`src/rtl/overcurrent_pkg.sv`:
```
// Shared types and default thresholds for the over-current monitor.
package overcurrent_pkg;
   typedef enum logic [1:0] {
      ST_INIT    = 2'd0,
      ST_ARMED   = 2'd1,
      ST_PENDING = 2'd2,
      ST_TRIPPED = 2'd3
   } oc_state_t;

   localparam int DEF_N_CH         = 4;
   localparam int DEF_DATA_W       = 12;
   localparam int DEF_CURRENT_MAX  = 2500;
   localparam int DEF_CURRENT_CLR  = 2300;
   localparam int DEF_TRIP_CYCLES  = 5000;
   localparam int DEF_RETRY_CYCLES = 50000;
endpackage

```
`src/rtl/overcurrent_channel.sv`:
```
// One channel: hysteresis trip qualification FSM with latched load-off.
// Optional auto-retry from TRIPPED when OVERCURRENT_AUTO_RETRY_EN is defined.
module overcurrent_channel
   import overcurrent_pkg::*;
#(
   parameter int DATA_W       = DEF_DATA_W,
   parameter int CURRENT_MAX  = DEF_CURRENT_MAX,
   parameter int CURRENT_CLR  = DEF_CURRENT_CLR,
`ifdef OVERCURRENT_AUTO_RETRY_EN
   parameter int RETRY_CYCLES = DEF_RETRY_CYCLES,
`endif
   parameter int TRIP_CYCLES  = DEF_TRIP_CYCLES
) (
   input  logic              clk,
   input  logic              rst_n,
   input  logic              sample_valid,
   input  logic [DATA_W-1:0] sample,
   input  logic              fault_clear,
   output logic              current_high,
   output logic              high_nxt,
   output logic              pending
);
   localparam int CNT_W = $clog2(TRIP_CYCLES + 1);
   localparam logic [CNT_W-1:0] CNT_MAX = CNT_W'(TRIP_CYCLES);

   oc_state_t        state, state_nxt;
   logic [CNT_W-1:0] count, count_nxt;
   logic [31:0]      sample_ext;
   logic             over, clear, retry_done;

   assign sample_ext = 32'(sample);
   assign over  = sample_valid && (sample_ext > 32'(CURRENT_MAX));
   assign clear = sample_valid && (sample_ext < 32'(CURRENT_CLR));

`ifdef OVERCURRENT_AUTO_RETRY_EN
   localparam int RTY_W = $clog2(RETRY_CYCLES + 1);
   localparam logic [RTY_W-1:0] RTY_MAX = RTY_W'(RETRY_CYCLES);
   logic [RTY_W-1:0] retry_cnt, retry_nxt;

   // Counts cycles spent in TRIPPED; a clear request restarts the wait.
   always_comb begin
      retry_nxt = '0;
      if (state == ST_TRIPPED && !fault_clear)
         retry_nxt = (retry_cnt == RTY_MAX) ? retry_cnt : retry_cnt + 1'b1;
   end

   always_ff @(posedge clk or negedge rst_n)
      if (!rst_n) retry_cnt <= '0;
      else        retry_cnt <= retry_nxt;

   assign retry_done = (retry_cnt == RTY_MAX);
`else
   assign retry_done = 1'b0;
`endif

   always_ff @(posedge clk or negedge rst_n) begin
      if (!rst_n) begin
         state        <= ST_INIT;
         count        <= '0;
         current_high <= 1'b1;
      end else begin
         state        <= state_nxt;
         count        <= count_nxt;
         current_high <= high_nxt;
      end
   end

   always_comb begin
      state_nxt = state;
      count_nxt = count;
      unique case (state)
         ST_INIT:
            if (sample_valid && !over) state_nxt = ST_ARMED;
         ST_ARMED:
            if (over) begin
               count_nxt = CNT_W'(1);
               state_nxt = (CNT_MAX == CNT_W'(1)) ? ST_TRIPPED : ST_PENDING;
            end
         ST_PENDING:
            // Any valid non-over sample, hysteresis band included, restarts qualification.
            if (over) begin
               count_nxt = (count == CNT_MAX) ? count : count + 1'b1;
               if (count == CNT_MAX - 1'b1) state_nxt = ST_TRIPPED;
            end else if (sample_valid) begin
               count_nxt = '0;
               state_nxt = ST_ARMED;
            end
         ST_TRIPPED:
            if (clear && (fault_clear || retry_done)) begin
               count_nxt = '0;
               state_nxt = ST_ARMED;
            end
         default: begin
            state_nxt = ST_INIT;
            count_nxt = '0;
         end
      endcase
   end

   always_comb begin
      high_nxt = (state_nxt == ST_INIT) || (state_nxt == ST_TRIPPED);
      pending  = (state == ST_PENDING);
   end
endmodule

```
`src/rtl/overcurrent_monitor.sv`:
```
// N_CH-channel over-current monitor; auto-retry enabled by OVERCURRENT_AUTO_RETRY_EN.
module overcurrent_monitor
   import overcurrent_pkg::*;
#(
   parameter int N_CH         = DEF_N_CH,
   parameter int DATA_W       = DEF_DATA_W,
   parameter int CURRENT_MAX  = DEF_CURRENT_MAX,
   parameter int CURRENT_CLR  = DEF_CURRENT_CLR,
   parameter int TRIP_CYCLES  = DEF_TRIP_CYCLES,
   parameter int RETRY_CYCLES = DEF_RETRY_CYCLES
) (
   input  logic                   clk,
   input  logic                   rst_n,
   input  logic                   sample_valid,
   input  logic [N_CH*DATA_W-1:0] current_in,
   input  logic [N_CH-1:0]        fault_clear,
   output logic [N_CH-1:0]        current_high,
   output logic [N_CH-1:0]        pending,
   output logic                   any_fault
);
   logic [N_CH-1:0] high_nxt;

   if (CURRENT_CLR >= CURRENT_MAX || TRIP_CYCLES < 1 || RETRY_CYCLES < 1) begin : g_bad_cfg
      $error("overcurrent_monitor: invalid threshold/cycle parameters");
   end

   for (genvar g = 0; g < N_CH; g++) begin : g_ch
      overcurrent_channel #(
         .DATA_W       (DATA_W),
         .CURRENT_MAX  (CURRENT_MAX),
         .CURRENT_CLR  (CURRENT_CLR),
`ifdef OVERCURRENT_AUTO_RETRY_EN
         .RETRY_CYCLES (RETRY_CYCLES),
`endif
         .TRIP_CYCLES  (TRIP_CYCLES)
      ) u_ch (
         .clk          (clk),
         .rst_n        (rst_n),
         .sample_valid (sample_valid),
         .sample       (current_in[g*DATA_W +: DATA_W]),
         .fault_clear  (fault_clear[g]),
         .current_high (current_high[g]),
         .high_nxt     (high_nxt[g]),
         .pending      (pending[g])
      );
   end

   // Built from next-state values so it tracks current_high on the same edge.
   always_ff @(posedge clk or negedge rst_n)
      if (!rst_n) any_fault <= 1'b1;
      else        any_fault <= |high_nxt;
endmodule

```
`config.mk`:
```
export PLATFORM = ihp-sg13g2
export DESIGN_NAME = overcurrent_monitor
export DESIGN_NICKNAME = d
export VERILOG_FILES = /design/src/rtl/overcurrent_pkg.sv /design/src/rtl/overcurrent_channel.sv /design/src/rtl/overcurrent_monitor.sv
export SDC_FILE = /design/constraint.sdc
export NUM_CORES = 1
export LEC_CHECK = 0
export ABC_AREA = 1
export ABC_CLOCK_PERIOD_IN_PS = 1300
export BUFFER_PORTS_ARGS = -buffer_cell sg13g2_buf_4
export CORE_ASPECT_RATIO = 1.25
export CORE_MARGIN = 25
export CORE_UTILIZATION = 50
export CTS_BUF_LIST = sg13g2_buf_8
export DETAILED_ROUTE_END_ITERATION = 12
export PLACE_DENSITY = 0.81
export SLEW_MARGIN = 15
export SYNTH_ARGS = -nofsm -noshare
export SYNTH_HDL_FRONTEND = slang
export SYNTH_SLANG_ARGS = --single-unit
```
`constraint.sdc`:
```
create_clock -name clk -period 1.3 [get_ports clk]
set_input_delay 0.26 -clock clk [delete_from_list [all_inputs] [get_ports clk]]
set_output_delay 0.26 -clock clk [all_outputs]
set_load 0.03 [all_outputs]
```
## Yosys cells after proc, flatten, opt, wreduce, memory -nomap -nowiden

Cells that the tools add are included.

| operators by class | value |
|---|---|
| $add $sub $neg | 4 |
| $lt $le $gt $ge | 8 |
| equality and inequality tests | 40 |
| muxes and demuxes | 49 |
| reduce and logical (&&, ||, !) cells | 41 |

Operators by type and width:

| kind | number |
|---|---|
| 13-bit 2-to-1 mux | 17 |
| 13-bit case mux with 3 select lines | 4 |
| 13-bit equality test (second input constant) | 8 |
| 13-bit by 1-bit adder with 13-bit output (second input constant) | 4 |
| 12-bit greater-than comparator (second input constant) | 4 |
| 12-bit less-than comparator (second input constant) | 4 |
| 2-bit 2-to-1 mux | 24 |
| 2-bit case mux with 4 select lines | 4 |
| 2-bit equality test (second input constant) | 12 |
| 3-bit != test (second input constant) | 8 |
| 5-bit AND reduction | 4 |
| 1-bit logical AND | 16 |
| 2-bit zero test | 8 |
| 2-bit by 1-bit != test with 1-bit output (second input constant) | 8 |
| 3-bit nonzero test | 4 |
| 2-bit by 1-bit equality test with 1-bit output (second input constant) | 4 |
| 1-bit zero test | 4 |
| 1-bit logical OR | 4 |
| 4-bit OR reduction | 1 |

| storage, ports and cells | value |
|---|---|
| bits in registers | 65 |
| input bits | 55 |
| logic and storage cells | 155 |

## Longest topological paths before layout

Gate-level depths: netlist (run 1).

| depth | value |
|---|---|
| depth after elaboration | 9 |
| depth in mapped cells | 14 |
| mapped depth without buffers | 14 |

## Modules after synthesis

From an unflattened synthesis (run 1), not the netlist that was laid out.

| unflattened totals | value |
|---|---|
| cells, all modules | 641 |
| area total of the unflattened synthesis | 8085.0 µm² |

Modules (own cells, without submodules):

| module | times used | cells each | area an instance (µm²) | seq. area each (µm²) |
|---|---|---|---|---|
| overcurrent_channel (g_ch[1].u_ch ...) | 3 | 152 | 1917.8 | 783.8 |
| overcurrent_channel (g_ch[0].u_ch) | 1 | 176 | 2209.9 | 783.8 |
| overcurrent_monitor | 1 | 9 | 121.6 | 49.0 |

## Least setup slack after synthesis (run 1)

No wires, ideal clock.

| path | value |
|---|---|
| kind | input port to flip-flop |
| start | in current_in[18] |
| end | reg g_ch[1].u_ch.count[8] |
| arrival time | 1.116 ns |
| required time | 1.172 ns |
| slack | 0.056 ns |
| cell stages on the path | 12 |
| path buffers | 2 |
| path through | nand2_1 -> nor2b_1 -> nand2_1 -> nand2_1 -> nand3_1 -> nor2b_1 -> buf_2 -> nand2b_1 -> nand2_2 -> buf_4 -> nand2_1 -> o21ai_1 |

| between the ends | value |
|---|---|
| word-level cells in the longest chain between the ends | 5 |

Ends and longest elaborated chain:

| element | line | text |
|---|---|---|
| start, declared | overcurrent_monitor.sv:15 | `input logic [N_CH*DATA_W-1:0] current_in,` |
| 12-bit less-than comparator | overcurrent_channel.sv:33 | `assign clear = sample_valid && (sample_ext < 32'(CURRENT_CLR));` |
| 1-bit logical AND | overcurrent_channel.sv:33 |  |
| 1-bit logical AND | overcurrent_channel.sv:89 | `if (clear && (fault_clear \|\| retry_done)) begin` |
| 2-bit by 1-bit != test with 1-bit output (no line) | -- |  |
| 5-bit AND reduction (no line) | -- |  |
| end signal, assigned | overcurrent_channel.sv:63 | `count <= count_nxt;` |
| end, declared | overcurrent_channel.sv:27 | `logic [CNT_W-1:0] count, count_nxt;` |

Parallel ways exist; a longest one is shown, timed or not.
A chain may end at the register's enable or synchronous reset.

## Worst setup path in the final report (run 1)

| path | value |
|---|---|
| start | reg g_ch[3].u_ch.count[8] |
| end | reg g_ch[3].u_ch.count[11] |

| between the ends | value |
|---|---|
| word-level cells in the longest chain between the ends | 4 |

Ends and longest elaborated chain:

| element | line | text |
|---|---|---|
| start, declared | overcurrent_channel.sv:27 |  |
| start signal, assigned | overcurrent_channel.sv:63 |  |
| 13-bit by 1-bit adder with 13-bit output | overcurrent_channel.sv:82 | `count_nxt = (count == CNT_MAX) ? count : count + 1'b1;` |
| 13-bit 2-to-1 mux | overcurrent_channel.sv:82 |  |
| 13-bit 2-to-1 mux | overcurrent_channel.sv:81 | `if (over) begin` |
| 13-bit case mux with 3 select lines | overcurrent_channel.sv:71 | `unique case (state)` |

Parallel ways exist; a longest one is shown, timed or not. The select of a mux whose other input is x is not followed.

==> key figures, run 1 <==
Setup path
  – Crit path max-delay family: simple AND/OR/NAND/NOR gates
  – Crit Reg-Reg Endpoint: g_ch[3].u_ch.count[11]$_DFFE_PN0P_
  – Reg2reg start: g_ch[3].u_ch.count[8]$_DFFE_PN0P_
  – CP arrival: 1.40 ns
  – Crit. End Element: flop
  – Reg2Reg Depth: 8
  – Crit path required time: 1.40 ns
  – Setup CP Type: reg2reg
  – Critical Path Start Type: flop
  – CP max stage delay: 0.23 ns
  – Register-to-register setup slack: -0.002 ns
  – Critical path's slowest cell: nor4_2
  – Dominant cell type by count on the critical path: nand2_2
  – Sum of buffers and inverters on the critical path: 1
  – CP startpoint: g_ch[3].u_ch.count[8]$_DFFE_PN0P_
  – Worst path cell trace: nand2_2 -> nor4_2 -> nand4_1 -> o21ai_1 -> nor2_2 -> buf_4 -> nand2_2 -> nor2b_1
  – Crit Path Max Fanout: 5

Floorplanning
  – Die Area: 29,800 um^2
  – Boundary Pins: 64
  – Initial core utilization: 51.9%
  – Chip height: 187 um
  – Core Area: 14,400 um^2
  – Rows: 35
  – Overall die width: 159 um
  – N_taps: 0

Power and ir drop
  – Net switching power: 1.78 mW
  – Switching power share of the total: 26.5%
  – Comb power frac: 28.0%
  – Sequential Power Share: 48.4%
  – Cell-internal power: 4.92 mW
  – PwrDens: 679 nW/um^2
  – PnR Total Power: 6.70 mW
  – P_leak: 352 nW
  – Worst vdd ir: 8.59 mV
  – Clk network pwr share: 23.6%

Clocking
  – Clock sinks: 65
  – CTS tree: done
  – Cts bufs inserted: 17
  – Worst-Skew Late Latency: 0.22 ns
  – CTS clk-pin slew, worst paths: 0.03 ns
  – CTS max path bufs: 2
  – H-tree depth: 4
  – Cts hold-fix bufs: 0
  – Clock root buffer: buf_8

Cells and area
  – # fillers: 689
  – Share of post-route cells with drive strength above 1: 21.2%
  – # nets final: 822
  – Diode count: 0
  – Synthesis-to-finish area growth: 31.8%

Global routing
  – Largest net degree at the start of global routing: 17
  – Total grt overflow: 0
  – Total track usage: 7.21%
  – Antenna violations before repair: 0
  – Vias in the first global route: 4,162
  – First-pass GRT wire length: 25,200 um

Yosys
  – Post-synth cell types: 27
  – Top post-synthesis cells by area: dfrbpq_1 43%, nand2_1 13%, o21ai_1 6.9%, nand3_1 5.9%, inv_1 5.4%
  – Post-Syn Area: 7480 um^2
  – Post-synth top cells: 129 x nand2_1, 74 x inv_1, 65 x dfrbpq_1
  – Seq cells post-synth: 65
  – Post-Syn Nets: 639
  – Yosys warns: 1
  – Seq/Total Area, Yosys: 42.6%
  – Avg Inst Size Synth: 12.8 um^2
  – Top-count cell post-synth: nand2_1
  – Cell taking the most area after synthesis: dfrbpq_1
  – Area share of the largest cell type after synthesis: 42.6%
  – Ys flop type: dfrbpq_1
  – Mapped Cells: 584

Timing
  – Max-fanout violation count: 1
  – Clock Skews: 0.00429 ns
  – Fmax: 768 MHz
  – Slew Limit Headroom: 90.9%
  – Worst-margin pin slew: 0.229 ns
  – Final setup viols: 1
  – Tmin final: 1.30 ns
  – RSZ-0062 raised after global routing: yes
  – Fin crit share: 100%
  – Max-slew violation count: 0
  – Setup ws final: -0.00202 ns
  – Final Hold Fails: 0

Drt
  – Vias after detailed routing: 4,468
  – Routed vias/inst: 5.73
  – Final wirelength: 16,400 um
  – DRC violations left: 0
  – DR iter-0 viols: 255
  – Drt pass-1 iters: 5
  – ANT nets after route: 0
  – Wire per inst: 21.0 um

Min path
  – Hold Path End: g_ch[3].u_ch.count[12]$_DFFE_PN0P_
  – Hold depth: 2
  – Worst hold path class: reg2reg
  – HP Start: g_ch[3].u_ch.count[12]$_DFFE_PN0P_

Placement
  – I/O Buffers: 63
  – Post-DP HPWL: 12,300 um
  – GP Congestion: 0.558
  – Dpl ws: -0.140 ns

Outcome
  – Failing checks: max-fanout violations, negative setup slack
  – Outcome: finished, violations left

Run
  – Maxcap violations: 0
[worst max-delay path by stage]
stage / endpoint / slack [ns] / depth (start not counted)
4_1_cts: g_ch[3].u_ch.count[11]$_DFFE_PN0P_ / 0.02 / 10
6_report: g_ch[3].u_ch.count[11]$_DFFE_PN0P_ / -0.002 / 8
2_1_floorplan: g_ch[1].u_ch.count[8]$_DFFE_PN0P_ / 0.06 / 12
5_1_grt: g_ch[3].u_ch.count[8]$_DFFE_PN0P_ / -0.11 / 7
3_3_place_gp: g_ch[2].u_ch.count[7]$_DFFE_PN0P_ / -0.08 / 12
3_5_place_dp: g_ch[2].u_ch.count[7]$_DFFE_PN0P_ / -0.14 / 12
[power groups by stage]
stage                     combinational (mW)  sequential [mW]  clock, mW
after floorplan                         1.07             3.21          0
after global placement                  1.63             3.24          0
after detailed placement                1.70             3.25          0
after CTS                               1.71             3.23       1.60
after global routing                    2.06             3.26       1.69
final                                   1.88             3.24       1.58
[metrics by stage]
step                setup TNS, ns  instances  hold WS (ns)  util (%)  instance area, um^2
floorplan                       0        584         0.262         -                 7480
detailed placement          -3.16        715         0.293      61.9                 8930
global placement            -1.27        715         0.273      61.9                 8930
global route               -0.937        780         0.326      68.4                 9860
finish                   -0.00202        780         0.308      68.4                 9860
CTS                             0        747         0.300      65.4                 9420
[cells by family after synthesis]
kind of cell,synth area share (%)
xor+xnor,1.94
buf+inv,7.90
compound gates,11.8
flops,42.6
simple gates,35.8
[cells in the final DEF (no fill, tap or decap)]
cell type / count
and2_1: 3
xor2_1: 2
dfrbpq_2: 11
nor2b_2: 2
a21oi_2: 5
buf_4: 66
buf_2: 16
inv_1: 86
nand3b_1: 5
nand3_1: 49
nor4_2: 4
a21oi_1: 33
nand2_2: 15
a21o_1: 1
nand2b_1: 23
buf_8: 22
nor2_2: 11
inv_4: 3
o21ai_1: 57
buf_1: 94
a22oi_1: 1
inv_2: 3
dfrbpq_1: 54
xnor2_1: 8
nand4_1: 7
nand2b_2: 1
nor3_1: 13
nor2b_1: 15
nor2_1: 40
nor3_2: 6
nand2_1: 123
nor4_1: 1
[flip-flops by register name, summed over array words and instances (netlist names)]
register and cells:
g_ch.u_ch.state 8, g_ch.u_ch.count 52, any_fault 1, g_ch.u_ch.current_high 4
[what timing repair did]
action	4_1_cts	5_1_grt
setup buffers	0	33
hold endpoints to repair	0	0
setup endpoints to repair	4	35
gates resized for setup	1	45
pin swaps	0	20
[per-layer routing]
metal   track usage [%]  vias up  wire (um)
Metal5                0        -          0
Metal3             9.72      143       6250
Metal4            0.294        0        819
Metal2             20.3     2002       9340
Metal1                -     2323          -
[final cells by class]
type	instances	area (um^2)	area share, %
Clock buffer	17	401	4.06
Clock inverter	15	81.6	0.828
Inverter	77	441	4.47
Multi-Input combinational cell	425	3830	38.9
Sequential cell	65	3200	32.5
Timing Repair Buffer	181	1900	19.3
[worst min-delay path: cells and delay by family (launching register included)]
kind / cells / cell delay, ns
flops: 1 / 0.20
simple gates: 2 / 0.08
No activity file was read; power rests on OpenSTA's default activity.
==> run 2: changes to the inputs <==
CELL_PAD_IN_SITES_DETAIL_PLACEMENT = 1   (was default)
CELL_PAD_IN_SITES_GLOBAL_PLACEMENT = 1   (was default)
CORE_UTILIZATION = 45   (was 50)
HOLD_SLACK_MARGIN = 0.02   (was default)
PLACE_DENSITY = 0.92   (was 0.81)
==> key figures, run 2 (synthesis gave the netlist of run 1 again) <==
Setup path
  – CP arrival: 1.49 ns
  – Crit Reg-Reg Endpoint: any_fault$_DFF_PN1_
  – Reg2reg start: g_ch[0].u_ch.count[11]$_DFFE_PN0P_
  – Worst Setup EP: g_ch[2].u_ch.count[7]$_DFFE_PN0P_
  – Critical Path Start Type: input pin
  – Crit Path Max Fanout: 5
  – Dominant cell type by count on the critical path: nand3_1
  – Critical path's slowest cell: nand3_1
  – Setup CP Type: in2reg
  – Crit path required time: 1.41 ns
  – Crit. End Element: flop
  – CP max stage delay: 0.18 ns
  – Register-to-register setup slack: -0.06 ns
  – Reg2Reg Depth: 11
  – CP startpoint: current_in[30]
  – Worst path cell trace: buf_4 -> nand2_1 -> nor2b_1 -> nand2b_1 -> nand3_1 -> nand3_1 -> nor2_2 -> buf_1 -> inv_2 -> nor2_1 -> nand3_1 -> nand2_1

Floorplanning
  – Boundary Pins: 64
  – N_taps: 0
  – Core Area: 16,000 um^2
  – Chip height: 194 um
  – Initial core utilization: 46.6%
  – Overall die width: 165 um
  – Die Area: 32,100 um^2
  – Rows: 37

Timing
  – Tmin final: 1.38 ns
  – Clock Skews: 0.00738 ns
  – Final setup viols: 12
  – Max-slew violation count: 0
  – Final Hold Fails: 0
  – RSZ-0062 raised after global routing: yes
  – Setup ws final: -0.0762 ns
  – Fin crit share: 106%
  – Fmax: 727 MHz
  – Slew Limit Headroom: 90.4%
  – Max-fanout violation count: 1
  – Worst-margin pin slew: 0.240 ns

Drt
  – DRC violations left: 0
  – Metal2 Routed Length: 13,300 um
  – ANT nets after route: 0
  – Final wirelength: 23,200 um
  – Routed vias/inst: 6.24
  – DR iter-0 viols: 448
  – Vias after detailed routing: 5,042
  – Drt pass-1 iters: 5
  – Wire per inst: 28.7 um
  – WL Metal3: 8140 um
  – WL Metal4: 1690 um

Clocking
  – CTS clk-pin slew, worst paths: 0.03 ns
  – Clock root buffer: buf_8
  – CTS max path bufs: 2
  – Clock sinks: 65
  – Worst-Skew Late Latency: 0.23 ns
  – H-tree depth: 4
  – CTS tree: done
  – Cts bufs inserted: 17

Cells and area
  – Diode count: 0
  – Biggest regs: g_ch.u_ch.count (52), g_ch.u_ch.state (8), g_ch.u_ch.current_high (4)
  – Synthesis-to-finish area growth: 35.3%
  – Commonest non-fill, non-tap cells in the layout: 120 x buf_1, 118 x nand2_1, 83 x inv_1
  – Reg with most FFs: g_ch.u_ch.count
  – Most common cell after layout, fill and taps aside: buf_1
  – Max FFs per register: 52
  – Share of post-route cells with drive strength above 1: 23.0%
  – # fillers: 1,190
  – # nets final: 850
  – Finished Layout Cells: 808

Placement
  – DP Cell Count: 734
  – GP Congestion: 0.540
  – I/O Buffers: 63
  – Post-DP HPWL: 14,800 um
  – Dpl ws: -0.145 ns

Global routing
  – First-pass GRT wire length: 30,700 um
  – Total grt overflow: 0
  – Vias in the first global route: 4,644
  – Antenna violations before repair: 0
  – Total track usage: 8.43%
  – Largest net degree at the start of global routing: 17

Power and ir drop
  – Worst vdd ir: 11.8 mV
  – P_leak: 323 nW
  – PwrDens: 694 nW/um^2

Min path
  – Worst hold path class: in2async

Outcome
  – Outcome: finished, violations left
  – Failing checks: max-fanout violations, negative setup slack

Run
  – Maxcap violations: 0
[run 2: cell count changes in the layout (fill, tap and decap cells not counted), sizes merged]
| cell | change |
|---|---|
| buf | +28 |
[run 2: metal layers]
metal   share of wire [%]  global-route usage (%)  up-vias
Metal1                  -                       -     2379
Metal2                 57                    24.4     2402
Metal3                 35                    10.7      256
Metal4                7.3                   0.256        5
Metal5              0.099                       0        -
[run 2: cell type report]
class / count / area (um^2) / share of cell area [%]
inverters: 77 / 435 / 4.30
repair buffers: 209 / 2100 / 20.8
clock buffers: 17 / 401 / 3.96
clock inverters: 15 / 81.6 / 0.807
flip-flops and latches: 65 / 3210 / 31.7
multi-input cells: 425 / 3890 / 38.5
[run 2: critical path: cells and delay by family]
family	cells	cell delay, ns
simple gates	9	0.95
buf+inv	3	0.26
[run 2: metrics by stage]
step	instance area [um^2]	hold WS, ns	TNS (ns)	utilization [%]	power [mW]
2_1_floorplan	7480	0.262	0	-	4.29
5_1_grt	10100	0.229	-2.97	63.1	7.34
6_report	10100	0.249	-0.519	63.1	7.02
4_1_cts	9630	0.242	0	60.0	6.74
3_5_place_dp	9080	0.280	-4.82	56.6	5.08
3_3_place_gp	9080	0.276	-1.41	56.6	4.96
[run 2: power by group]
part | internal, mW | switching, mW
clock network | 0.986 | 0.685
logic | 0.855 | 1.24
registers | 3.10 | 0.150
total | 4.95 | 2.08
[run 2: worst min path at each step]
stage                                           start  slack [ns]  depth (start not counted)                                 to
floorplan           g_ch[0].u_ch.count[4]$_DFFE_PN0P_        0.26                          2  g_ch[0].u_ch.count[4]$_DFFE_PN0P_
global placement    g_ch[0].u_ch.count[4]$_DFFE_PN0P_        0.28                          2  g_ch[0].u_ch.count[4]$_DFFE_PN0P_
detailed placement  g_ch[0].u_ch.count[4]$_DFFE_PN0P_        0.28                          2  g_ch[0].u_ch.count[4]$_DFFE_PN0P_
CTS                                             rst_n        0.24                          1  g_ch[1].u_ch.count[4]$_DFFE_PN0P_
global route                                    rst_n        0.23                          1  g_ch[1].u_ch.count[4]$_DFFE_PN0P_
finish                                          rst_n        0.25                          1  g_ch[1].u_ch.count[5]$_DFFE_PN0P_
[run 2: what timing repair did]
| action | 4_1_cts | 5_1_grt |
|---|---|---|
| setup buffers | 6 | 36 |
| gates resized for setup | 4 | 60 |
| pin swaps | 4 | 33 |
| hold buffers | 0 | 0 |
| setup endpoints to repair | 8 | 46 |
==> run 3: changes to the inputs <==
ABC_AREA = default   (was 1)
CORE_UTILIZATION = 46   (was 45)
==> key figures, run 3 <==
Clocking
  – Clock sinks: 65
  – Clock root buffer: buf_8
  – Worst-Skew Late Latency: 0.23 ns
  – CTS max path bufs: 2
  – CTS clk-pin slew, worst paths: 0.03 ns
  – Cts hold-fix bufs: 0
  – CTS tree: done
  – Cts bufs inserted: 17
  – H-tree depth: 4

Power and ir drop
  – Worst vdd ir: 7.53 mV
  – Switching power share of the total: 27.5%
  – Net switching power: 1.90 mW
  – Comb power frac: 25.3%
  – P_leak: 348 nW
  – Cell-internal power: 5.00 mW
  – Clk network pwr share: 23.6%
  – PwrDens: 697 nW/um^2
  – Sequential Power Share: 51.1%

Placement
  – Post-DP Area: 9160 um^2
  – GP Congestion: 0.551
  – I/O Buffers: 63
  – Post-DP HPWL: 15,100 um

Drt
  – Drt pass-1 iters: 5
  – Wire per inst: 28.8 um
  – Vias after detailed routing: 4,976
  – DR iter-0 viols: 403
  – ANT nets after route: 0
  – Final wirelength: 21,500 um
  – Routed vias/inst: 6.66
  – DRC violations left: 0

Timing
  – Fin crit share: 106%
  – Clock Skews: 0.00407 ns
  – Final setup viols: 4
  – Worst-margin pin slew: 0.286 ns
  – Tmin final: 1.38 ns
  – Slew Limit Headroom: 88.6%
  – Setup ws final: -0.0787 ns
  – WHS: 0.270 ns
  – RSZ-0062 raised after global routing: yes
  – Max-fanout violation count: 1
  – Max-slew violation count: 0
  – Fmax: 725 MHz
  – Final Hold Fails: 0

Yosys
  – Area share of the largest cell type after synthesis: 41.6%
  – Seq cells post-synth: 65
  – Top-count cell post-synth: o21ai_1
  – Cell taking the most area after synthesis: dfrbpq_1
  – Ys flop type: dfrbpq_1
  – Post-Syn Area: 7650 um^2
  – Seq/Total Area, Yosys: 41.6%
  – Avg Inst Size Synth: 13.7 um^2
  – Mapped Cells: 560
  – Yosys warns: 1
  – Post-synth top cells: 71 x o21ai_1, 65 x dfrbpq_1, 54 x inv_1
  – Post-synth cell types: 30
  – Top post-synthesis cells by area: dfrbpq_1 42%, o21ai_1 8.4%, a21oi_1 6.3%, inv_1 3.8%, nand2_1 3.5%
  – Post-Syn Nets: 615

Cells and area
  – Most common cell after layout, fill and taps aside: buf_1
  – # fillers: 1,158
  – Max FFs per register: 52
  – Reg with most FFs: g_ch.u_ch.count
  – # nets final: 789
  – Synthesis-to-finish area growth: 29.3%
  – Biggest regs: g_ch.u_ch.count (52), g_ch.u_ch.state (8), g_ch.u_ch.current_high (4)
  – Finished layout cell area: 9900 um^2
  – Commonest non-fill, non-tap cells in the layout: 102 x buf_1, 71 x o21ai_1, 68 x inv_1
  – FF+latch area: 3190 um^2
  – Multi-input logic area: 3950 um^2
  – Diode count: 0
  – Share of post-route cells with drive strength above 1: 17.9%

Setup path
  – CP max stage delay: 0.29 ns
  – Dominant cell type by count on the critical path: nand4_1
  – Critical Path Start Type: flop
  – Reg2Reg Depth: 6
  – Worst path cell trace: and3_1 -> buf_2 -> nand4_1 -> o21ai_1 -> nand4_1 -> and4_1
  – Stages on worst setup path: 6
  – Setup CP Type: reg2reg
  – Crit path max-delay family: simple AND/OR/NAND/NOR gates
  – Crit Path Max Fanout: 4
  – Crit. End Element: flop
  – Crit path required time: 1.41 ns
  – Critical path's slowest cell: nand4_1
  – CP arrival: 1.49 ns
  – Sum of buffers and inverters on the critical path: 1
  – Register-to-register setup slack: -0.08 ns

Floorplanning
  – Die Area: 32,100 um^2
  – Overall die width: 165 um
  – Chip height: 194 um
  – N_taps: 0
  – Rows: 37
  – Initial core utilization: 47.7%
  – Core Area: 16,000 um^2
  – Boundary Pins: 64

Run
  – Maxcap violations: 0

Min path
  – Worst hold path class: in2async

Global routing
  – Total track usage: 8.77%
  – Largest net degree at the start of global routing: 17
  – Total grt overflow: 0
  – First-pass GRT wire length: 32,100 um
  – Vias in the first global route: 4,802
  – Antenna violations before repair: 0

Outcome
  – Outcome: finished, violations left
  – Failing checks: max-fanout violations, negative setup slack
run 3: logic make-up after synthesis:
kind of cell / count (synthesis) / share of synthesized area, %
AO/OA/AOI/OAI: 167 / 21.6
XOR/XNOR: 1 / 0.190
buffers and inverters: 94 / 7.87
flip-flops: 65 / 41.6
multiplexers: 4 / 0.948
AND/OR/NAND/NOR: 229 / 27.8
run 3: power groups by stage:
stage / combinational (mW) / sequential (mW) / clock, mW
after global placement: 1.52 / 3.50 / 0
final: 1.74 / 3.53 / 1.63
after CTS: 1.64 / 3.50 / 1.65
after global routing: 1.91 / 3.57 / 1.74
after floorplan: 1.00 / 3.42 / 0
after detailed placement: 1.61 / 3.52 / 0
run 3: path summary, 6_finish.rpt:
| kind | from | endpoint |
|---|---|---|
| min | rst_n | g_ch[0].u_ch.state[0]$_DFF_PN0_ |
| max in group asynchronous | rst_n | g_ch[1].u_ch.count[9]$_DFFE_PN0P_ |
| min in group clk | g_ch[0].u_ch.count[2]$_DFFE_PN0P_ | g_ch[0].u_ch.count[2]$_DFFE_PN0P_ |
| min reg2reg | g_ch[0].u_ch.count[2]$_DFFE_PN0P_ | g_ch[0].u_ch.count[2]$_DFFE_PN0P_ |
| max reg2reg | g_ch[3].u_ch.count[9]$_DFFE_PN0P_ | any_fault$_DFF_PN1_ |
| max | g_ch[3].u_ch.count[9]$_DFFE_PN0P_ | any_fault$_DFF_PN1_ |
run 3: area by class of cell:
| class | instances | share of cell area, % |
|---|---|---|
| Multi-Input combinational cell | 401 | 39.9 |
| Sequential cell | 65 | 32.3 |
| Timing Repair Buffer | 195 | 20.0 |
| Clock buffer | 17 | 4.05 |
| Inverter | 54 | 2.99 |
| Clock inverter | 15 | 0.825 |
run 3: repair_timing:
item / CTS / global route
endpoints found under the hold margin: 0 / 0
endpoints found under the setup margin: 13 / 43
gates cloned: 0 / 0
pin swaps: 7 / 23
setup buffers: 6 / 18
resized for setup: 2 / 19
run 3: routing by layer:
layer	up-vias	GRT usage (%)	wire length, um
Metal1	2381	-	-
Metal5	-	0	1
Metal3	201	11.4	7810
Metal4	2	0.114	1240
Metal2	2392	25.2	12400
run 3: through the flow:
stage / instances / setup slack (ns) / setup TNS [ns] / total power [mW] / util (%)
3_3_place_gp: 695 / -0.0294 / -0.279 / 5.02 / 57.1
2_1_floorplan: 560 / 0.0155 / 0 / 4.42 / -
4_1_cts: 733 / -0.000366 / -0.000366 / 6.79 / 60.5
5_1_grt: 747 / -0.182 / -1.91 / 7.21 / 61.7
3_5_place_dp: 695 / -0.0957 / -2.48 / 5.13 / 57.1
6_report: 747 / -0.0787 / -0.160 / 6.90 / 61.7
